===== src/rtl/arm_cpu_pkg.sv =====
// Shared types and constants for the multi-cycle ARM control unit: FSM states,
// decoded instruction classes, opcode patterns and ALU operation codes.
package arm_cpu_pkg;

  typedef enum logic [2:0] {
    StFetch,
    StDecode,
    StExecute,
    StMemAccess,
    StWriteback,
    StHalt
  } state_e;

  typedef enum logic [2:0] {
    ClsNone,
    ClsLdur,
    ClsStur,
    ClsRtype,
    ClsCbz,
    ClsB
  } instr_class_e;

  localparam logic [10:0] OpLdur = 11'b11111000010;
  localparam logic [10:0] OpStur = 11'b11111000000;
  localparam logic [10:0] OpAdd  = 11'b10001011000;
  localparam logic [10:0] OpSub  = 11'b11001011000;
  localparam logic [10:0] OpAnd  = 11'b10001010000;
  localparam logic [10:0] OpOrr  = 11'b10101010000;
  // CBZ and B carry immediate bits in the low opcode positions.
  localparam logic [7:0]  OpCbzPrefix = 8'b10110100;
  localparam logic [5:0]  OpBPrefix   = 6'b000101;

  localparam logic [1:0] AluOpAdd   = 2'b00;
  localparam logic [1:0] AluOpPassB = 2'b01;
  localparam logic [1:0] AluOpRtype = 2'b10;

endpackage


===== src/rtl/multi_cycle_control_if.sv =====
// Shared-memory handshake between the control unit (master) and the memory (slave).
interface multi_cycle_control_if;
  logic mem_request;
  logic mem_write;
  logic address_select;
  logic mem_ready;

  modport master (output mem_request, output mem_write, output address_select, input mem_ready);
  modport slave  (input mem_request, input mem_write, input address_select, output mem_ready);
endinterface


===== src/rtl/opcode_classifier.sv =====
// Combinational opcode decode into an instruction class plus an illegal-opcode flag.
module opcode_classifier
  import arm_cpu_pkg::*;
(
  input  logic [10:0]  i_opcode,
  output instr_class_e o_class,
  output logic         o_illegal
);

  always_comb begin
    o_class   = ClsNone;
    o_illegal = 1'b0;
    if (i_opcode == OpLdur) begin
      o_class = ClsLdur;
    end else if (i_opcode == OpStur) begin
      o_class = ClsStur;
    end else if (i_opcode inside {OpAdd, OpSub, OpAnd, OpOrr}) begin
      o_class = ClsRtype;
    end else if (i_opcode[10:3] == OpCbzPrefix) begin
      o_class = ClsCbz;
    end else if (i_opcode[10:5] == OpBPrefix) begin
      o_class = ClsB;
    end else begin
      o_illegal = 1'b1;
    end
  end

endmodule


===== src/rtl/multi_cycle_control.sv =====
// Multi-cycle LEGv8 control FSM: sequences fetch/decode/execute/memory/writeback,
// guards memory waits with a timeout, and counts retired instructions.
module multi_cycle_control
  import arm_cpu_pkg::*;
#(
  parameter int unsigned MEM_TIMEOUT = 255,
  parameter int unsigned COUNT_WIDTH = 32
) (
  input  logic                       i_clock,
  input  logic                       i_reset,
  input  logic [10:0]                i_opcode,
  input  logic                       i_zero_alu,
  multi_cycle_control_if.master      mem_if,
  output logic                       o_ir_write,
  output logic                       o_pc_write,
  output logic                       o_pc_source,
  output logic                       o_reg_to_loc,
  output logic                       o_alu_src,
  output logic                       o_mem_to_reg,
  output logic                       o_reg_write,
  output logic [1:0]                 o_alu_op,
  output logic                       o_halted,
  output logic                       o_illegal_opcode,
  output logic                       o_mem_timeout,
  output logic [COUNT_WIDTH-1:0]     o_retired_count
);

  localparam int unsigned WaitWidth = (MEM_TIMEOUT > 1) ? $clog2(MEM_TIMEOUT + 1) : 1;

  state_e                 r_state;
  instr_class_e           r_class;
  logic [WaitWidth-1:0]   r_wait;
  logic                   r_halted;
  logic                   r_illegal;
  logic                   r_timeout;
  logic [COUNT_WIDTH-1:0] r_retired;

  state_e       w_next;
  instr_class_e w_dec_class;
  logic         w_dec_illegal;
  logic         w_mem_req;
  logic         w_mem_done;
  logic         w_stall;
  logic         w_timeout_hit;
  logic         w_retire;

  opcode_classifier u_classifier (
    .i_opcode  (i_opcode),
    .o_class   (w_dec_class),
    .o_illegal (w_dec_illegal)
  );

  // mem_ready only counts while a request is actually outstanding.
  assign w_mem_req     = (r_state == StFetch) || (r_state == StMemAccess);
  assign w_mem_done    = w_mem_req && mem_if.mem_ready;
  assign w_stall       = w_mem_req && !mem_if.mem_ready;
  assign w_timeout_hit = w_stall && (r_wait == WaitWidth'(MEM_TIMEOUT - 1));

  always_comb begin
    w_next = r_state;
    unique case (r_state)
      StFetch:     if (w_mem_done) w_next = StDecode;
      StDecode:    w_next = w_dec_illegal ? StHalt : StExecute;
      StExecute: begin
        case (r_class)
          ClsLdur, ClsStur: w_next = StMemAccess;
          ClsRtype:         w_next = StWriteback;
          default:          w_next = StFetch;
        endcase
      end
      StMemAccess: if (w_mem_done) w_next = (r_class == ClsStur) ? StFetch : StWriteback;
      StWriteback: w_next = StFetch;
      default:     w_next = StHalt;
    endcase
    if (w_timeout_hit) w_next = StHalt;
  end

  assign w_retire = (w_next == StFetch) && (r_state != StFetch);

  always_ff @(posedge i_clock) begin
    if (i_reset) begin
      r_state   <= StFetch;
      r_class   <= ClsNone;
      r_wait    <= '0;
      r_retired <= '0;
      r_halted  <= 1'b0;
      r_illegal <= 1'b0;
      r_timeout <= 1'b0;
    end else begin
      r_state <= w_next;
      if (w_next != r_state) begin
        r_wait <= '0;
      end else if (w_stall) begin
        r_wait <= r_wait + WaitWidth'(1);
      end
      if (r_state == StDecode) begin
        r_class <= w_dec_class;
        if (w_dec_illegal) r_illegal <= 1'b1;
      end
      if (w_timeout_hit)     r_timeout <= 1'b1;
      if (w_next == StHalt)  r_halted  <= 1'b1;
      if (w_retire)          r_retired <= r_retired + COUNT_WIDTH'(1);
    end
  end

  always_comb begin
    mem_if.mem_request    = 1'b0;
    mem_if.mem_write      = 1'b0;
    mem_if.address_select = 1'b0;
    o_ir_write            = 1'b0;
    o_pc_write            = 1'b0;
    o_pc_source           = 1'b0;
    o_reg_to_loc          = 1'b0;
    o_alu_src             = 1'b0;
    o_mem_to_reg          = 1'b0;
    o_reg_write           = 1'b0;
    o_alu_op              = AluOpAdd;
    unique case (r_state)
      StFetch: begin
        mem_if.mem_request = 1'b1;
        if (mem_if.mem_ready) begin
          o_ir_write = 1'b1;
          o_pc_write = 1'b1;
        end
      end
      StExecute: begin
        case (r_class)
          ClsLdur, ClsStur: o_alu_src = 1'b1;
          ClsRtype:         o_alu_op  = AluOpRtype;
          ClsCbz: begin
            o_reg_to_loc = 1'b1;
            o_alu_op     = AluOpPassB;
            o_pc_write   = i_zero_alu;
            o_pc_source  = 1'b1;
          end
          ClsB: begin
            o_pc_write  = 1'b1;
            o_pc_source = 1'b1;
          end
          default: ;
        endcase
      end
      StMemAccess: begin
        mem_if.mem_request    = 1'b1;
        mem_if.address_select = 1'b1;
        mem_if.mem_write      = (r_class == ClsStur);
        o_reg_to_loc          = (r_class == ClsStur);
      end
      StWriteback: begin
        o_reg_write  = 1'b1;
        o_mem_to_reg = (r_class == ClsLdur);
      end
      default: ;
    endcase
    // No architectural write may slip out while reset is being applied.
    if (i_reset) begin
      o_ir_write       = 1'b0;
      o_pc_write       = 1'b0;
      o_reg_write      = 1'b0;
      mem_if.mem_write = 1'b0;
    end
  end

  assign o_halted         = r_halted;
  assign o_illegal_opcode = r_illegal;
  assign o_mem_timeout    = r_timeout;
  assign o_retired_count  = r_retired;

endmodule


===== src/flat_wrapper.sv =====
// flat-port wrapper written by rule: the top's interface ports become plain ports
module multi_cycle_control_flat import arm_cpu_pkg::*;
#(
  parameter int unsigned MEM_TIMEOUT = 255,
  parameter int unsigned COUNT_WIDTH = 32
)
  (i_clock, i_reset, i_opcode, i_zero_alu, o_ir_write, o_pc_write, o_pc_source, o_reg_to_loc, o_alu_src, o_mem_to_reg, o_reg_write, o_alu_op, o_halted, o_illegal_opcode, o_mem_timeout, o_retired_count, mem_if_mem_request, mem_if_mem_write, mem_if_address_select, mem_if_mem_ready);
  multi_cycle_control_if mem_if_i ();
  input  logic i_clock;
  input  logic i_reset;
  input  logic [10:0] i_opcode;
  input  logic i_zero_alu;
  output logic o_ir_write;
  output logic o_pc_write;
  output logic o_pc_source;
  output logic o_reg_to_loc;
  output logic o_alu_src;
  output logic o_mem_to_reg;
  output logic o_reg_write;
  output logic [1:0] o_alu_op;
  output logic o_halted;
  output logic o_illegal_opcode;
  output logic o_mem_timeout;
  output logic [COUNT_WIDTH-1:0] o_retired_count;
  output wire logic [$bits(mem_if_i.mem_request)-1:0] mem_if_mem_request;
  output wire logic [$bits(mem_if_i.mem_write)-1:0] mem_if_mem_write;
  output wire logic [$bits(mem_if_i.address_select)-1:0] mem_if_address_select;
  input wire logic [$bits(mem_if_i.mem_ready)-1:0] mem_if_mem_ready;
  assign mem_if_mem_request = mem_if_i.mem_request;
  assign mem_if_mem_write = mem_if_i.mem_write;
  assign mem_if_address_select = mem_if_i.address_select;
  assign mem_if_i.mem_ready = mem_if_mem_ready;
  multi_cycle_control #(.MEM_TIMEOUT(MEM_TIMEOUT), .COUNT_WIDTH(COUNT_WIDTH)) u_core (.i_clock(i_clock), .i_reset(i_reset), .i_opcode(i_opcode), .i_zero_alu(i_zero_alu), .mem_if(mem_if_i), .o_ir_write(o_ir_write), .o_pc_write(o_pc_write), .o_pc_source(o_pc_source), .o_reg_to_loc(o_reg_to_loc), .o_alu_src(o_alu_src), .o_mem_to_reg(o_mem_to_reg), .o_reg_write(o_reg_write), .o_alu_op(o_alu_op), .o_halted(o_halted), .o_illegal_opcode(o_illegal_opcode), .o_mem_timeout(o_mem_timeout), .o_retired_count(o_retired_count));
endmodule

===== config.mk =====
export PLATFORM = ihp-sg13g2
export DESIGN_NAME = multi_cycle_control_flat
export DESIGN_NICKNAME = d
export VERILOG_FILES = /design/src/rtl/arm_cpu_pkg.sv /design/src/rtl/multi_cycle_control_if.sv /design/src/rtl/opcode_classifier.sv /design/src/rtl/multi_cycle_control.sv /design/src/flat_wrapper.sv
export SDC_FILE = /design/constraint.sdc
export NUM_CORES = 1
export LEC_CHECK = 0
export ABC_AREA = 1
export BUFFER_PORTS_ARGS = -buffer_cell sg13g2_buf_2
export CAP_MARGIN = 20
export CORE_AREA = 20 20 150 153
export CTS_CLUSTER_DIAMETER = 50
export DETAILED_ROUTE_END_ITERATION = 8
export DIE_AREA = 0 0 170 173
export HOLD_SLACK_MARGIN = 0.12
export MAX_ROUTING_LAYER = Metal4
export PLACE_DENSITY = 0.52
export SYNTH_ARGS = -nofsm -noshare
export SYNTH_HDL_FRONTEND = slang
export SYNTH_SLANG_ARGS = --single-unit

===== constraint.sdc =====
create_clock -name i_clock -period 3.2 [get_ports i_clock]
set_clock_uncertainty 0.1 [all_clocks]
set_input_delay 0 -clock i_clock [delete_from_list [all_inputs] [get_ports i_clock]]
set_output_delay 0 -clock i_clock [all_outputs]
set_load 0.1 [all_outputs]

* Yosys cells after proc, flatten, opt, wreduce, memory -nomap -nowiden *
Index checks and enable logic that the tools add are counted.

storage, ports and cells
  bits of input ports = 15
  output and inout port bits = 47
  bits in registers = 49
  memories kept = 0
  bits in latches = 0
  RAM bits = 0
  bits in read-only memories = 0

cells by class
  shift-type cells = 0
  muxes and demuxes = 38
  bitwise logic cells = 0
  add/sub/neg operators = 2
  equal/unequal tests = 20
  multiply operators = 0
  reductions and logical operators = 15
  divide/modulo/power cells = 0
  order comparisons = 0

operators with widths
  cell                     count
  $eq A11 B11 Y1 const B   6
  $add A32 B1 Y32 const B  1
  $mux W3                  10
  $mux W1                  21
  $eq A8 B8 Y1 const B     2
  $pmux W3 S5              1
  $eq A3 B2 Y1 const B     4
  $eq A3 B3 Y1 const B     4
  $add A8 B1 Y8 const B    1
  $reduce_or A2 Y1         4
  $eq A3 B1 Y1 const B     2
  $eq A6 B3 Y1 const B     1
  $logic_not A3 Y1         2
  $pmux W1 S2              3
  $pmux W3 S2              1
  $logic_and A1 B1 Y1      4
  $pmux W2 S2              1
  $reduce_bool A4 Y1       1
  $ne A3 B3 Y1             1
  $reduce_bool A3 Y1       1
  $mux W2                  1
  $reduce_and A2 Y1        1
  $logic_not A1 Y1         1
  $logic_or A1 B1 Y1       1

* Longest topological paths before layout *
  word-level depth = 11
  mapped depth = 22
  depth with buffers taken out = 21

* Hierarchy *
From an unflattened synthesis, not the netlist that was laid out.

second synthesis, totals
  cells, all modules = 365
  area total of the unflattened synthesis = 5047.6 µm²

by module, submodules not included
  module               times used  cells each  area each (µm²)
  multi_cycle_control  1           328         4688.4
  opcode_classifier    1           37          359.3

* Worst setup path after synthesis *
No wires, ideal clock.

  path type = register -> output
  start = reg u_core.r_state[1]
  end = out o_pc_write
  setup slack = 0.719 ns
  arrival time = 2.381 ns
  cell stages (with the launch flop) = 7
  buffers on the path = 0
  cells stage by stage = dfrbpq_1 inv_1 nor3_1 inv_1 nor3_1 inv_1 o21ai_1

between the ends
  word-level cells in the longest chain between the ends = 3
  elaborated cells on any way between the ends = 4
  classes of those cells = eq/ne: 1; mux: 2; reduce/logical: 1

RTL lines
  item                                                     line                        text
  start: declaration                                       multi_cycle_control.sv:30   state_e r_state;
  start signal: assignment                                 multi_cycle_control.sv:82   r_state <= StFetch;
  start signal: assignment                                 multi_cycle_control.sv:90   r_state <= w_next;
  $eq A3 B2 Y1 / $logic_not A3 Y1 (equally long branches)  multi_cycle_control.sv:118  unique case (r_state)
  $pmux W1 S2 *                                            multi_cycle_control.sv:118
  $mux W1 *                                                multi_cycle_control.sv:156  if (i_reset) begin
  end: declaration                                         flat_wrapper.sv:14          output logic o_pc_write;

Mark *: on every way between the ends. The rest lies on a longest branch, timed or not.

* Final worst setup path *
  start = in i_opcode[0]
  end = reg u_core.r_retired[25], in the netlist u_core.o_retired_count[25]

between the ends
  word-level cells in the longest chain between the ends = 10
  elaborated cells on any way between the ends = 15
  classes of those cells = eq/ne: 6; mux: 6; reduce/logical: 3

RTL lines
  item                    line                        text
  start: declaration      flat_wrapper.sv:11          input logic [10:0] i_opcode;
  $eq A11 B11 Y1          opcode_classifier.sv:17     end else if (i_opcode inside {OpAdd, OpSub, OpAnd, OpOrr}) begin
  $reduce_bool A4 Y1      opcode_classifier.sv:17
  $mux W1                 opcode_classifier.sv:17
  $mux W1                 opcode_classifier.sv:15     end else if (i_opcode == OpStur) begin
  $mux W1 *               opcode_classifier.sv:13     if (i_opcode == OpLdur) begin
  $mux W3 *               multi_cycle_control.sv:63   StDecode: w_next = w_dec_illegal ? StHalt : StExecute;
  $pmux W3 S5 *           multi_cycle_control.sv:61   unique case (r_state)
  $mux W3 *               multi_cycle_control.sv:75   if (w_timeout_hit) w_next = StHalt;
  $logic_not A3 Y1 *      multi_cycle_control.sv:78   assign w_retire = (w_next == StFetch) && (r_state != StFetch);
  $logic_and A1 B1 Y1 *   multi_cycle_control.sv:78
  end signal: assignment  multi_cycle_control.sv:102  if (w_retire) r_retired <= r_retired + COUNT_WIDTH'(1);
  end: declaration        multi_cycle_control.sv:36   logic [COUNT_WIDTH-1:0] r_retired;

Marked as above.
A chain may end at the register's enable or synchronous reset.

==> summary.txt <==
Run status
  – Status: finished, final reports clean

Global routing
  – Initial antenna violation count: 0
  – Gr usage total: roughly 6.6%
  – First-pass GRT wire length: approximately 16 mm
  – Number of global-route vias before repair: between 2000 and 3000
  – Largest net degree at the start of global routing: 9
  – Total grt overflow: 0

Critical path
  – Crit path from: i_opcode[0]
  – R2R Path Start: u_core.r_state[0]
  – CP Data Required Time: ~3.2 ns
  – Crit. End Element: flip-flop
  – Worst EP arrival: around 3 ns
  – R2r endpoint: u_core.r_wait[0]
  – R2r setup slk: approximately 1.1 ns
  – R2R depth: 9
  – Critical path peak fanout: 7
  – WS Path Type: in2reg
  – Worst setup path end: u_core.o_retired_count[25]
  – Type of origin of the critical path: input pin

Cells and area
  – Final non-filler cell total: approximately 500
  – Final core utilization: 37.9%
  – Nets: ~510
  – N_diodes: 0
  – Design area: 6310 sq um
  – Area Overhead vs Synth: 27.4%
  – Flip-flop and latch area: between 2000 and 2500 sq um
  – Multi-input gate area: 2170 sq um
  – Most frequent cells in the layout: 64 x nor2_1, 62 x inv_1, 61 x buf_2
  – Most common cell after layout, fill and taps aside: nor2_1
  – Share of cells above drive strength 1: approximately 17%
  – Fillers: about 1100

Clocking
  – H-tree lvl count: 3
  – Clock root cell: buf_4
  – Clock Latency Late Sink: around 0.23 ns
  – Post-cts sizing count: 0
  – Total CTS buffers: 9
  – Clock transition at the registers of the reported paths: roughly 0.050 ns
  – Clock Sinks: slightly below 50
  – CTS tree: built
  – CTS Buffer Depth: 2

Placed design
  – Placed Cells: approximately 470
  – Port bufs: between 60 and 70
  – HPWL Detailed: ~8.2 mm
  – Placer Congestion: ~0.67
  – Placed inst area: ~5900 sq um

STA
  – Max-fanout violation count: 0
  – Final-report hold violation count: 0
  – Max Fclk: ~330 MHz
  – Final Cycle Share: a little over nine tenths
  – Final count of pins violating max slew: 0
  – Worst slew margin: between 80 and 90%
  – Least-Margin Pin Slew: between 0.4 and 0.5 ns
  – Final min period: roughly 3 ns
  – Final setup fails: 0
  – Sum Neg Setup Slack: 0 ns

Route
  – Routed wire length: 10.0 mm
  – Routed WL per cell: between 15 and 20 um
  – Via count: around 2600
  – Drt initial violations: 79
  – DR pass1 iterations: 4
  – DR vias/cell: between 5 and 6
  – Final ANT Viol Nets: 0
  – # DRC: 0

Hold path
  – Hold/Removal Path Class: in2reg

Power
  – Pwr Total: 1.24 mW
  – PwrDens: between 150 and 200 nW/um^2
  – Peak supply drop: around 2.2 mV
  – P_leak: between 600 and 700 nW

Synth
  – Cell variety after synth: 28
  – Avg Cell Area, Syn: ~14 sq um
  – Synthesized area: between 4000 and 5000 sq um
  – Yosys warns: 1
  – Number of synthesized register bits: roughly 50
  – Synth Instances: 358
  – Part of the Yosys area used for sequential elements: between 40 and 50%

Floorplan
  – Die area: a little under 30000 sq um
  – Top Ports: a little over 60
  – Initial core utilization: ~30%
  – Tapcells inserted: 0
  – Row count: 34
  – Vert. Die Dim: 173 um
  – Core Region: between 15000 and 20000 sq um
  – Die W: ~170 um

Flow run
  – Max-Cap Viols: 0
==> per-stage QoR <==
step	hold slack (ns)	worst slack [ns]
detailed placement	0.0745	1.00
global route	0.187	-0.00784
global placement	0.0745	1.07
CTS	0.155	0.0476
floorplan	0.0460	0.719
finish	0.177	0.204
==> Yosys cell counts (all sizes together) <==
library cell | instances | area [sq um]
a21oi | 11 | 105
a221oi | 1 | 14.5
and2 | 8 | 72.6
and3 | 4 | 50.8
and4 | 2 | 29.0
buf | 6 | 50.8
dfrbpq | 49 | 2400
inv | 58 | 325
nand2 | 42 | 305
nand2b | 4 | 36.3
nand3 | 20 | 181
nand3b | 1 | 12.7
nand4 | 12 | 131
nor2 | 66 | 486
nor2b | 7 | 67.1
nor3 | 54 | 548
nor4 | 2 | 21.8
o21ai | 7 | 63.5
tiehi | 1 | 7.26
xnor2 | 2 | 29.0
xor2 | 1 | 14.5
==> power by group <==
part,internal (mW),total [mW],switching (mW)
sequential,0.844,0.853,0.00866
clock,0.110,0.253,0.142
combinational,0.0407,0.137,0.0962
total,0.995,1.24,0.247
==> metal layers <==
metal	part of all wire, %	track usage, %	wire [um]
Metal3	48	8.05	4790
Metal4	1.2	0	121
Metal2	51	11.3	5080
Metal5	0	-	0
==> worst min-delay path by stage <==
stage | startpoint | to | cells past startpoint
after global placement | i_reset | u_core.o_retired_count[3] | 2
final | i_opcode[1] | u_core.o_illegal_opcode | 7
after global routing | i_reset | u_core.o_retired_count[3] | 3
after floorplan | mem_if_mem_ready | u_core.r_wait[0] | 3
after detailed placement | i_reset | u_core.o_retired_count[3] | 2
after CTS | i_opcode[1] | u_core.o_illegal_opcode | 7
==> final cells by class <==
class | count | area share, %
inverter | 58 | 5.15
timing repair buffer | 87 | 14.1
multi-input combinational | 244 | 34.4
clock buffer | 9 | 2.07
tie | 49 | 5.64
sequential | 49 | 38.0
clock inverter | 7 | 0.604
==> what timing repair did <==
| item | 4_1_cts | 5_1_grt |
|---|---|---|
| hold buffers | 15 | 0 |
| setup endpoints to repair | 0 | 10 |
| hold endpoints to repair | 24 | 0 |
| setup buffers | 0 | 3 |
==> critical path, stage by stage <==
cell and delay (ns):
dlygate4sd3_1 0.34, buf_2 0.08, nor3_2 0.03, dlygate4sd3_1 0.38, nand2_1 0.03, dlygate4sd3_1 0.37, nor2_2 0.04, dlygate4sd3_1 0.37
a21oi_1 0.09, nand2_1 0.08, nand2_1 0.06, nand2_1 0.06, nand2_1 0.07, nand3_1 0.09, buf_4 0.11, nor3_1 0.14
nand4_1 0.18, nor3_2 0.21, and2_1 0.15, nor2_1 0.04, nor3_1 0.07
==> logic make-up (layout without fill, tap and decap cells) <==
| family | Yosys count | after routing | synth area share (%) |
|---|---|---|---|
| simple gates | 222 | 222 | 39.2 |
| buf+inv | 64 | 161 | 7.59 |
| flops | 49 | 49 | 48.5 |
| compound gates | 19 | 19 | 3.70 |
| xor+xnor | 3 | 3 | 0.879 |
| other cells | 1 | 49 | 0.147 |
==> state kept, by name, summed over array words and instances, names as in the netlist <==
signal,count
u_core.o_halted,1
u_core.o_illegal_opcode,1
u_core.o_mem_timeout,1
u_core.o_retired_count,32
u_core.r_class,3
u_core.r_state,3
u_core.r_wait,8
Power figures use the tool's default switching activity.
